## src/rtl/list_builder.sv

```systemverilog
// list_builder: write side of the linked-list subsystem.
// Turns an ordered element-pointer stream (lists closed by elem_last) into
// next-pointer link writes (addr -> next, 0 = end), and queues each finished
// list's {head pointer, length} in a small FIFO for the traversal side.
// Optional build macro: LIST_BUILDER_REPEAT_CHECK_EN adds a used-pointer map
// that drops any element already placed in a list since the last reset.
module list_builder #(
    parameter int unsigned N          = 16,
    parameter int unsigned WIDTH      = $clog2(N),
    parameter int unsigned HEAD_DEPTH = 4
) (
    input  logic             clk,
    input  logic             rst,
    input  logic [WIDTH-1:0] elem_ptr,
    input  logic             elem_last,
    input  logic             elem_vld,
    output logic             elem_rdy,
    output logic             lnk_we,
    output logic [WIDTH-1:0] lnk_wa,
    output logic [WIDTH-1:0] lnk_wd,
    output logic [WIDTH-1:0] head_ptr,
    output logic [WIDTH:0]   head_len,
    output logic             head_vld,
    input  logic             head_rdy,
    output logic             busy,
    output logic             err
);

    localparam int unsigned LEN_W   = WIDTH + 1;
    localparam int unsigned ENTRY_W = WIDTH + LEN_W;
    localparam int unsigned AW      = $clog2(HEAD_DEPTH);
    localparam int unsigned CNT_W   = AW + 1;

    typedef enum logic [1:0] {
        IDLE = 2'd0,
        MID  = 2'd1,
        TERM = 2'd2
    } state_t;

    // list-building state
    state_t             state_q;
    logic [WIDTH-1:0]   prev_q;
    logic [WIDTH-1:0]   head_q;
    logic [LEN_W-1:0]   len_q;

    // registered outputs
    logic               lnk_we_q;
    logic [WIDTH-1:0]   lnk_wa_q;
    logic [WIDTH-1:0]   lnk_wd_q;
    logic               busy_q;
    logic               err_q;

    // head/length FIFO
    logic [ENTRY_W-1:0] mem_q [HEAD_DEPTH];
    logic [AW-1:0]      rd_q;
    logic [AW-1:0]      wr_q;
    logic [CNT_W-1:0]   cnt_q;
    logic               head_vld_q;
    logic [WIDTH-1:0]   head_ptr_q;
    logic [LEN_W-1:0]   head_len_q;

    // combinational helpers
    logic               accept_c;
    logic               repeat_hit_c;
    logic               drop_c;
    logic               take_c;
    logic               pop_c;
    logic               full_c;
    logic               push_c;
    logic [ENTRY_W-1:0] push_data_c;
    logic [CNT_W-1:0]   cnt_d;
    logic [AW-1:0]      rd_d;
    logic [ENTRY_W-1:0] head_d;

`ifdef LIST_BUILDER_REPEAT_CHECK_EN
    logic [N-1:0]       used_q;
`endif

    assign elem_rdy = (state_q != TERM);
    assign lnk_we   = lnk_we_q;
    assign lnk_wa   = lnk_wa_q;
    assign lnk_wd   = lnk_wd_q;
    assign busy     = busy_q;
    assign err      = err_q;
    assign head_vld = head_vld_q;
    assign head_ptr = head_ptr_q;
    assign head_len = head_len_q;

    // Handshake decode, drop detection and FIFO next-state
    always_comb begin
        accept_c     = 1'b0;
        repeat_hit_c = 1'b0;
        drop_c       = 1'b0;
        take_c       = 1'b0;
        pop_c        = 1'b0;
        full_c       = 1'b0;
        push_c       = 1'b0;
        push_data_c  = {head_q, len_q};
        cnt_d        = cnt_q;
        rd_d         = rd_q;
        head_d       = '0;

        accept_c = elem_vld & (state_q != TERM);
`ifdef LIST_BUILDER_REPEAT_CHECK_EN
        repeat_hit_c = used_q[elem_ptr];
`endif
        drop_c = accept_c & ((elem_ptr == '0) | repeat_hit_c);
        take_c = accept_c & ~drop_c;

        pop_c  = head_vld_q & head_rdy;
        full_c = (cnt_q == CNT_W'(HEAD_DEPTH));
        // A pop in the same cycle frees the slot the terminator needs
        push_c = (state_q == TERM) & (~full_c | pop_c);

        cnt_d = cnt_q + CNT_W'(push_c) - CNT_W'(pop_c);
        rd_d  = pop_c ? (rd_q + AW'(1)) : rd_q;
        // New head comes from the entry being written when it lands in the read slot
        head_d = (push_c && (rd_d == wr_q)) ? push_data_c : mem_q[rd_d];
    end

    // List FSM: link writes, terminator, error pulse and busy flag
    always_ff @(posedge clk or posedge rst) begin
        if (rst) begin
            state_q  <= IDLE;
            prev_q   <= '0;
            head_q   <= '0;
            len_q    <= '0;
            lnk_we_q <= 1'b0;
            lnk_wa_q <= '0;
            lnk_wd_q <= '0;
            busy_q   <= 1'b0;
            err_q    <= 1'b0;
        end else begin
            lnk_we_q <= 1'b0;
            err_q    <= drop_c;
            case (state_q)
                IDLE: begin
                    if (take_c) begin
                        head_q  <= elem_ptr;
                        prev_q  <= elem_ptr;
                        len_q   <= LEN_W'(1);
                        busy_q  <= 1'b1;
                        state_q <= elem_last ? TERM : MID;
                    end
                end
                MID: begin
                    if (take_c) begin
                        lnk_we_q <= 1'b1;
                        lnk_wa_q <= prev_q;
                        lnk_wd_q <= elem_ptr;
                        prev_q   <= elem_ptr;
                        len_q    <= len_q + LEN_W'(1);
                        if (elem_last) begin
                            state_q <= TERM;
                        end
                    end else if (drop_c && elem_last) begin
                        state_q <= TERM;
                    end
                end
                TERM: begin
                    if (push_c) begin
                        lnk_we_q <= 1'b1;
                        lnk_wa_q <= prev_q;
                        lnk_wd_q <= '0;
                        busy_q   <= 1'b0;
                        state_q  <= IDLE;
                    end
                end
                default: begin
                    state_q <= IDLE;
                    busy_q  <= 1'b0;
                end
            endcase
        end
    end

    // FIFO pointers, occupancy and registered head entry
    always_ff @(posedge clk or posedge rst) begin
        if (rst) begin
            rd_q       <= '0;
            wr_q       <= '0;
            cnt_q      <= '0;
            head_vld_q <= 1'b0;
            head_ptr_q <= '0;
            head_len_q <= '0;
        end else begin
            cnt_q      <= cnt_d;
            rd_q       <= rd_d;
            head_vld_q <= (cnt_d != '0);
            if (push_c) begin
                wr_q <= wr_q + AW'(1);
            end
            if (cnt_d != '0) begin
                {head_ptr_q, head_len_q} <= head_d;
            end
        end
    end

    // FIFO storage; contents are don't-care until written
    always_ff @(posedge clk) begin
        if (push_c) begin
            mem_q[wr_q] <= push_data_c;
        end
    end

`ifdef LIST_BUILDER_REPEAT_CHECK_EN
    // Used-pointer map, cleared only by reset
    always_ff @(posedge clk or posedge rst) begin
        if (rst) begin
            used_q <= '0;
        end else if (take_c) begin
            used_q[elem_ptr] <= 1'b1;
        end
    end
`endif

endmodule

```

## config.mk

```make
export PLATFORM = ihp-sg13g2
export DESIGN_NAME = list_builder
export DESIGN_NICKNAME = d
export VERILOG_FILES = /design/src/rtl/list_builder.sv
export SDC_FILE = /design/constraint.sdc
export NUM_CORES = 1
export LEC_CHECK = 0
export BUFFER_PORTS_ARGS = -buffer_cell sg13g2_buf_2
export CAP_MARGIN = 20
export CORE_UTILIZATION = 54
export DETAILED_ROUTE_END_ITERATION = 12
export PLACE_DENSITY = 0.82
export SKIP_CTS_REPAIR_TIMING = 1
export SYNTH_ARGS = -nofsm -noshare
export SYNTH_HDL_FRONTEND = slang
export SYNTH_SLANG_ARGS = --single-unit
export TNS_END_PERCENT = 30
```

## constraint.sdc

```tcl
create_clock -name clk -period 3.3 [get_ports clk]
set_clock_uncertainty 0.15 [all_clocks]
set_input_delay 0.825 -clock clk [delete_from_list [all_inputs] [get_ports clk]]
set_output_delay 0.825 -clock clk [all_outputs]
set_load 0.05 [all_outputs]
```

==> reports/results.txt, run 1 <==
Status: finished, violations left
Failing checks: max-fanout violations
Tap cells: 0
DR WL/cell: 24.7 um
CTS H-Tree Depth: 4
Total track usage: 7.63%
Drt first pass iters: 4
Seq/Total Area, Yosys: 54.2%
Post-synth top area share: 54.2%
Maximum clock insertion buffer count: 2
R2R cell count: 5
Final setup viols: 0
Vias: 2,945
Worst r2r src: head_vld$_DFF_PP0_
Skew-Pair Late Insertion Delay: 0.33 ns
Fin crit share: 62.5%
Share of cells above drive strength 1: 11.0%
FF+latch count, synth: 79
Sequential share of power: 54.1%
Leak pwr: 0.355 uW
Largest net degree at the start of global routing: 17
Internal power: 2650 uW
Die Span X: 150 um
DRT antenna net count: 0
PortBufs: 30
Cell Pwr Density: 460 nW/um^2
Final setup TNS: 0 ns
Final Non-Filler Cells: 473
Core Rows: 30
CP cell instances: nor2b_2 > inv_1 > buf_2
Synth Instances: 379
# DRC: 0
Psw: 1070 uW
Iter 0 DRT Violations: 281
Initial core utilization: 55.1%
Placer's final routability congestion estimate: 0.501
Vias in the first global route: 3,036
Crit path kind: register to primary output
Slew Limit Headroom: 82.6%
CTS clk-pin slew, worst paths: 0.03 ns
Sw Share: 28.8%
Hold_sp: head_len[3]$_DFFE_PP0P_
GR Overflow Total: 0
Measured slew at the worst slew-check pin: 0.436 ns
Crit Path Max Fanout: 8
Metal2 WL: 6120 um
RSZ-0062 raised after global routing: false
Synth warn: 1
DIE HEIGHT: 150 um
Post-DP HPWL: 9070 um
Hold Vio Cnt, Final: 0
Ys flop type: dfrbpq_1
# nets final: 483
Hold path endpoint: head_len[3]$_DFFE_PP0P_
Vias per cell: 6.23
CP arrival: 1.09 ns
Max-slew violations: 0
N_diodes: 0
Post-Route WL: 11,700 um
Worst path slowest cell: dfrbpq_1
Inst Count DP: 455
CTS tree: done
WHS Path Cells: 2
Hold slack: 0.144 ns
Synth cell types: 33
Clock root buffer: buf_4
VDD IR max: 8.20 mV
Setup crit start kind: register
Routed length on Metal4: 333 um
Post-synthesis cell area: 7140 um^2
Die area: 22,500 um^2
Crit. End Element: primary output
Avg Synthesized Cell Area: 18.8 um^2
Hold Path Class: register to register
Max-fanout violation count: 1
Antenna violations before repair: 0
Comb pwr share: 29.8%
Area leader, netlist: dfrbpq_1
Slowest cell delay on critical path: 0.25 ns
Commonest cells in the netlist: 79 x dfrbpq_1, 58 x mux2_1, 48 x o21ai_1, 28 x nor2_1, 25 x nor3_1
R2r setup slk: 1.56 ns
I/O pins: 31
Capturing point of the worst reg2reg path: mem_q[0][5]$_DFFE_PP_
Area delta synth->final: 13.2%
Clock sink total: 79
Metal3 wire len: 5230 um
Synth area leaders: dfrbpq_1 54%, mux2_1 15%, o21ai_1 6.1%
Core ar.: 13,000 um^2
Period minus WS final: 2.06 ns
Count leader, synth: dfrbpq_1
Peak Freq: 485 MHz
Crit path required time: 2.32 ns
Max Cap Viol: 0
TritonCTS Buffers: 17
Clk pwr share: 16.1%
First-pass GRT wire length: 19,200 um
==> worst max-delay path: cells and delay by family, from the launching register on <==
family	cells	cell delay, ns
flip-flops	1	0.25
buffers and inverters	2	0.33
AND/OR/NAND/NOR	1	0.17
==> state kept, by name (all words and copies together) (netlist names) <==
register,count
head_q,4
prev_q,4
err,1
rd_q,2
cnt_q,3
head_len,5
lnk_wd,4
mem_q,36
head_ptr,4
lnk_wa,4
head_vld,1
busy,1
len_q,5
state_q,2
lnk_we,1
wr_q,2
==> how the worst max path moves through the flow <==
stage / start / endpoint / slack [ns] / depth (start not counted)
4_1_cts: state_q[0]$_DFFE_PP0P_ / elem_rdy / 1.22 / 3
2_1_floorplan: head_rdy / head_len[4]$_DFFE_PP0P_ / 1.35 / 8
3_3_place_gp: head_rdy / mem_q[0][5]$_DFFE_PP_ / 1.01 / 6
6_report: state_q[0]$_DFFE_PP0P_ / elem_rdy / 1.24 / 3
3_5_place_dp: head_rdy / mem_q[0][5]$_DFFE_PP_ / 0.93 / 6
5_1_grt: state_q[0]$_DFFE_PP0P_ / elem_rdy / 1.13 / 3
==> kinds of logic after synthesis <==
group | after synthesis | share of synthesized area (%)
DFF | 79 | 54.2
muxes | 58 | 14.7
AOI/OAI and AO/OA | 85 | 11.3
buffers and inverters | 49 | 5.31
and+or+nand+nor | 99 | 12.7
xor gates and xnor gates | 8 | 1.63
other | 1 | 0.102
==> stage by stage <==
stage	setup slack [ns]	total power (uW)	util [%]	instance area, um^2
global route	1.13	3920	62.4	8080
global placement	1.01	3070	59.3	7680
CTS	1.22	3730	62.4	8080
floorplan	1.35	2840	-	7390
finish	1.24	3710	62.4	8080
detailed placement	0.934	3120	59.3	7680
==> cells in the final DEF (no fill, tap or decap), types with 10 or more instances in the layout <==
| cell type | instances |
|---|---|
| buf_1 | 38 |
| nand3_1 | 11 |
| nor2_1 | 28 |
| inv_1 | 22 |
| a22oi_1 | 10 |
| a21oi_1 | 23 |
| nand3b_1 | 10 |
| nand2_1 | 10 |
| nor3_1 | 25 |
| mux2_1 | 58 |
| o21ai_1 | 48 |
| buf_2 | 30 |
| tiehi | 36 |
| buf_8 | 16 |
| dfrbpq_1 | 79 |
==> cell type report <==
cell class / count / area [um^2]
Clock inverter: 1 / 5.44
Tie cell: 36 / 261
Fill cell: 629 / 4880
Sequential cell: 79 / 3870
Timing Repair Buffer: 68 / 548
Inverter: 22 / 122
Multi-Input combinational cell: 250 / 2880
Clock buffer: 17 / 392
==> power by group through the flow <==
stage / clock network, uW / logic, uW / registers, uW
2_1_floorplan: 0 / 728 / 2110
3_3_place_gp: 0 / 1060 / 2010
3_5_place_dp: 0 / 1100 / 2030
4_1_cts: 608 / 1100 / 2020
5_1_grt: 649 / 1220 / 2060
6_report: 598 / 1110 / 2010
==> metal layers <==
metal,vias up,global-route usage (%),part of all wire (%)
Metal3,74,12.1,45
Metal2,1330,19.1,52
Metal5,-,0,0
Metal1,1541,-,-
Metal4,0,0.124,2.8
No activity file was read; power rests on OpenSTA's default activity.
==> inputs of run 2 (changes only) <==
- clock period: 3.3 -> 2 ns (I/O delays scaled with it)
==> reports/results.txt, run 2 (same netlist as run 1, synthesis figures left out) <==
Status: finished, violations left
Failing checks: max-fanout violations
Max FFs per register: 36 (unchanged)
Leak pwr: 0.351 uW (-1.1%)
Hold Vio Cnt, Final: 0 (unchanged)
Comb pwr share: 29.8% (about the same)
Placer's final routability congestion estimate: 0.498 (-0.66%)
Slew Limit Headroom: 85.3% (+2.7 points)
Share of cells above drive strength 1: 12.5% (+1.5 points)
Drt first pass iters: 4 (unchanged)
DRT antenna net count: 0 (unchanged)
Post-Route WL: 11,500 um (-1.6%)
Sequential share of power: 54.1% (about the same)
Iter 0 DRT Violations: 274 (-2.5%)
Vias per cell: 6.26 (+0.56%)
First-pass GRT wire length: 19,300 um (+0.56%)
Clock sink total: 79 (unchanged)
CP arrival: 1.10 ns (about the same)
Top reg by flops: mem_q
CTS clk-pin slew, worst paths: 0.03 ns (about the same)
DR WL/cell: 24.0 um (-2.8%)
Die Span X: 150 um (unchanged)
Sw Share: 28.7% (-0.098 points)
Cell Pwr Density: 754 nW/um^2 (+64%)
Antenna violations before repair: 0 (unchanged)
CTS tree: done
VDD IR max: 6.58 mV (-20%)
Period minus WS final: 1.75 ns
CP cell instances: nor2b_2 > inv_1 > buf_2
Peak Freq: 571 MHz
TritonCTS Buffers: 17 (unchanged)
Core ar.: 13,000 um^2 (unchanged)
Core Rows: 30 (unchanged)
Total track usage: 7.60% (-0.032 points)
I/O pins: 31 (unchanged)
Hold Path Class: register to register
Crit path kind: register to primary output
DIE HEIGHT: 150 um (unchanged)
Slowest cell delay on critical path: 0.22 ns (-0.03 ns)
CTS H-Tree Depth: 4 (unchanged)
PortBufs: 30 (unchanged)
Maximum clock insertion buffer count: 2 (unchanged)
Internal power: 4380 uW (+65%)
Vias in the first global route: 3,122 (+2.8%)
Max Cap Viol: 0 (unchanged)
Clk pwr share: 16.1% (about the same)
GR Overflow Total: 0 (unchanged)
Measured slew at the worst slew-check pin: 0.369 ns (-0.0670 ns)
Largest net degree at the start of global routing: 17 (unchanged)
Max-fanout violation count: 1 (unchanged)
Most common cell after layout, fill and taps aside: dfrbpq_1
# DRC: 0 (unchanged)
Crit Path Max Fanout: 7 (-1)
Psw: 1760 uW (+65%)
RSZ-0062 raised after global routing: false
Worst path slowest cell: dfrbpq_1
Final setup viols: 0 (unchanged)
Crit. End Element: primary output
Most frequent cells in the layout: 79 x dfrbpq_1, 58 x mux2_1, 48 x o21ai_1, 38 x buf_2
N_diodes: 0 (unchanged)
Clock root buffer: buf_4
# nets final: 489 (+1.2%)
Fin crit share: 87.6%
Skew-Pair Late Insertion Delay: 0.33 ns (about the same)
Max-slew violations: 0 (unchanged)
Crit path required time: 1.35 ns (-0.97 ns)
Post-DP HPWL: 9060 um (about the same)
Final setup TNS: 0 ns (unchanged)
Vias: 2,999 (+1.8%)
Initial core utilization: 55.1% (unchanged)
Die area: 22,500 um^2 (unchanged)
Setup crit start kind: register
Tap cells: 0 (unchanged)
Total power draw: 6140 uW (+65%)
Area delta synth->final: 14.0%
run 2: cell type report:
type,count,area (um^2)
clock buffer,17,392
clock inverter,1,5.44
fill,634,4820
inverter,22,122
multi-input combinational,250,2880
sequential,79,3870
tie,36,261
timing repair buffer,74,606
run 2: metal layers:
layer   wire length [um]  vias up  track usage (%)
Metal3              5080      113             11.9
Metal1                 -     1560                -
Metal2              5810     1323             19.0
Metal4               589        3            0.329
Metal5                22        -                0
run 2: path summary, 6_finish.rpt:
kind | start | to | slack, ns | cells past startpoint
worst min register to register | head_ptr[0]$_DFFE_PP0P_ | head_ptr[0]$_DFFE_PP0P_ | 0.15 | 2
worst max-delay path | state_q[1]$_DFFE_PP0P_ | elem_rdy | 0.25 | 3
worst max register to register | state_q[1]$_DFFE_PP0P_ | head_ptr[0]$_DFFE_PP0P_ | 0.41 | 6
min in group asynchronous | rst | head_len[4]$_DFFE_PP0P_ | 0.29 | 2
worst min-delay path | head_ptr[0]$_DFFE_PP0P_ | head_ptr[0]$_DFFE_PP0P_ | 0.15 | 2
max in group asynchronous | rst | head_q[0]$_DFFE_PP0P_ | 0.97 | 4
run 2: worst max-delay path: cells and delay by family, from the launching register on:
kind	cells	cell delay (ns)
flops	1	0.22
simple gates	1	0.20
buf+inv	2	0.35
run 2: metrics by stage:
stage	utilization [%]	cell area [um^2]	std cells	hold slack, ns	worst slack [ns]
after floorplan	-	7390	414	0.106	0.375
after global placement	59.7	7740	461	0.124	0.196
after detailed placement	59.7	7740	461	0.139	0.129
after CTS	62.8	8140	479	0.149	0.238
after global routing	62.8	8140	479	0.149	0.151
final	62.8	8140	479	0.147	0.249
run 2: power by group through the flow:
stage	clock, uW	combinational [uW]	sequential (uW)
after floorplan	0	1200	3480
after global placement	0	1750	3320
after detailed placement	0	1820	3350
after CTS	1010	1830	3330
after global routing	1080	2020	3390
final	986	1830	3320
==> inputs of run 3 (changes only) <==
- BUFFER_PORTS_ARGS: -buffer_cell sg13g2_buf_2 -> unset
- DONT_BUFFER_PORTS: unset -> 1
- PLACE_DENSITY: 0.82 -> 0.79
==> reports/results.txt, run 3 (same netlist as run 1, synthesis figures left out) <==
Vias: 2,840 (-5.3%)
Hold Path Class: input pin to register
N_diodes: 0 (unchanged)
RSZ-0062 raised after global routing: false
Die area: 22,500 um^2 (unchanged)
DIE HEIGHT: 150 um (unchanged)
Setup crit start kind: register
Total power draw: 6020 uW (-1.9%)
Psw: 1730 uW (-1.8%)
Hold slack: 0.110 ns (-0.0374 ns)
DRT antenna net count: 0 (unchanged)
CTS H-Tree Depth: 4 (unchanged)
Max FFs per register: 36 (unchanged)
CTS tree: done
Final setup TNS: 0 ns (unchanged)
Clock root buffer: buf_4
Crit path kind: register to primary output
CTS clk-pin slew, worst paths: 0.03 ns (about the same)
Status: finished, violations left
Skew-Pair Late Insertion Delay: 0.33 ns (about the same)
Crit. End Element: primary output
Comb pwr share: 23.9% (-5.9 points)
Post-DP HPWL: 8860 um (-2.2%)
Max-fanout violation count: 1 (unchanged)
Metal3 wire len: 4930 um (-2.9%)
Sw Share: 28.7% (about the same)
Family with the most delay on the worst path: buffers and inverters
Area delta synth->final: 10.5%
Crit path required time: 1.35 ns (about the same)
Placer's final routability congestion estimate: 0.507 (+1.8%)
Worst path slowest cell: buf_1
Die Span X: 150 um (unchanged)
Vias per cell: 6.27 (+0.13%)
Initial core utilization: 55.1% (unchanged)
Drt first pass iters: 4 (unchanged)
Highest metal used: Metal4
Post-Route WL: 11,200 um (-2.5%)
Crit Path Max Fanout: 7 (unchanged)
Most frequent cells in the layout: 79 x dfrbpq_1, 58 x mux2_1, 48 x o21ai_1, 45 x buf_1, 36 x tiehi
Peak Freq: 569 MHz (-0.33%)
Maximum clock insertion buffer count: 2 (unchanged)
Tap cells: 0 (unchanged)
Vias in the first global route: 2,891 (-7.4%)
VDD IR max: 7.76 mV (+18%)
Worst Setup Slack, final: 0.243 ns (-0.00575 ns)
Leak pwr: 0.365 uW (+3.9%)
CP arrival: 1.11 ns (about the same)
Clk pwr share: 16.5% (+0.4 points)
Core ar.: 13,000 um^2 (unchanged)
Share of cells above drive strength 1: 5.52% (-7.0 points)
Max-slew violations: 0 (unchanged)
Most common cell after layout, fill and taps aside: dfrbpq_1
Antenna violations before repair: 0 (unchanged)
Sequential share of power: 59.6% (+5.5 points)
Final setup viols: 0 (unchanged)
First-pass GRT wire length: 18,500 um (-4.4%)
TritonCTS Buffers: 17 (unchanged)
DR WL/cell: 24.8 um (+3.1%)
Slew Limit Headroom: 87.4% (+2.1 points)
Worst Path Buf+Inv: 2 (unchanged)
GR Overflow Total: 0 (unchanged)
Routed length on Metal4: 451 um (-23%)
Internal power: 4290 uW (-1.9%)
Top reg by flops: mem_q
Hold Vio Cnt, Final: 0 (unchanged)
Failing checks: max-fanout violations
Metal2 WL: 5830 um (+0.38%)
Cell Pwr Density: 764 nW/um^2 (+1.3%)
Max Cap Viol: 0 (unchanged)
# nets final: 463 (-5.3%)
Largest net degree at the start of global routing: 17 (unchanged)
Measured slew at the worst slew-check pin: 0.315 ns (-0.0531 ns)
CP cell instances: nor2b_2 > inv_1 > buf_1
Period minus WS final: 1.76 ns (+0.00575 ns)
Slowest cell delay on critical path: 0.21 ns (about the same)
Pre-CTS setup slack: 0.177 ns (+0.0484 ns)
Clock sink total: 79 (unchanged)
# DRC: 0 (unchanged)
Fin crit share: 87.9% (+0.29 points)
Total track usage: 7.34% (-0.25 points)
PortBufs: 0 (-100%)
Iter 0 DRT Violations: 218 (-20%)
Core Rows: 30 (unchanged)
I/O pins: 31 (unchanged)
==> run 3: cell types whose count changed in the layout (fill, tap and decap cells not counted) <==
| cell | delta |
|---|---|
| buf_2 | -35 |
| buf_1 | +9 |
==> run 3: area by class of cell <==
| type | count | area (um^2) |
|---|---|---|
| clock buffer | 17 | 392 |
| fill | 644 | 5070 |
| multi-input combinational | 250 | 2880 |
| tie | 36 | 261 |
| sequential | 79 | 3870 |
| timing repair buffer | 48 | 354 |
| clock inverter | 1 | 5.44 |
| inverter | 22 | 122 |
==> run 3: stage by stage <==
step | util, % | std cells | cell area (um^2)
2_1_floorplan | - | 414 | 7390
3_3_place_gp | 57.8 | 435 | 7490
3_5_place_dp | 57.8 | 435 | 7490
4_1_cts | 60.9 | 453 | 7880
5_1_grt | 60.9 | 453 | 7880
6_report | 60.9 | 453 | 7880
==> run 3: worst paths after layout <==
kind | from | to | slack [ns] | cells after the start
hold / removal | elem_vld | err$_DFF_PP0_ | 0.11 | 2
setup / recovery | state_q[1]$_DFFE_PP0P_ | elem_rdy | 0.24 | 3
hold reg to reg | state_q[1]$_DFFE_PP0P_ | state_q[0]$_DFFE_PP0P_ | 0.15 | 1
setup reg to reg | state_q[1]$_DFFE_PP0P_ | mem_q[1][5]$_DFFE_PP_ | 0.41 | 7
min in group asynchronous | rst | lnk_wa[0]$_DFFE_PP0P_ | 0.38 | 2
max in group asynchronous | rst | head_ptr[3]$_DFFE_PP0P_ | 1.00 | 3
==> run 3: power groups by stage <==
stage	clock network (uW)	logic (uW)	registers [uW]
2_1_floorplan	0	1200	3480
3_3_place_gp	0	1370	3600
3_5_place_dp	0	1420	3620
4_1_cts	1020	1430	3600
5_1_grt	1090	1610	3660
6_report	994	1440	3590
==> run 3: per-layer routing <==
layer	global-route usage (%)	vias to the layer above
Metal1	-	1510
Metal2	18.7	1253
Metal5	0	-
Metal3	11.3	77
Metal4	0.185	0
==> run 3: worst reg2reg max path: stages, from the launching register on <==
cell	delay (ns)
dfrbpq_1	0.20
nor2b_2	0.19
inv_1	0.17
nor2_2	0.17
nand2_1	0.11
or2_1	0.14
buf_1	0.17
mux2_1	0.17
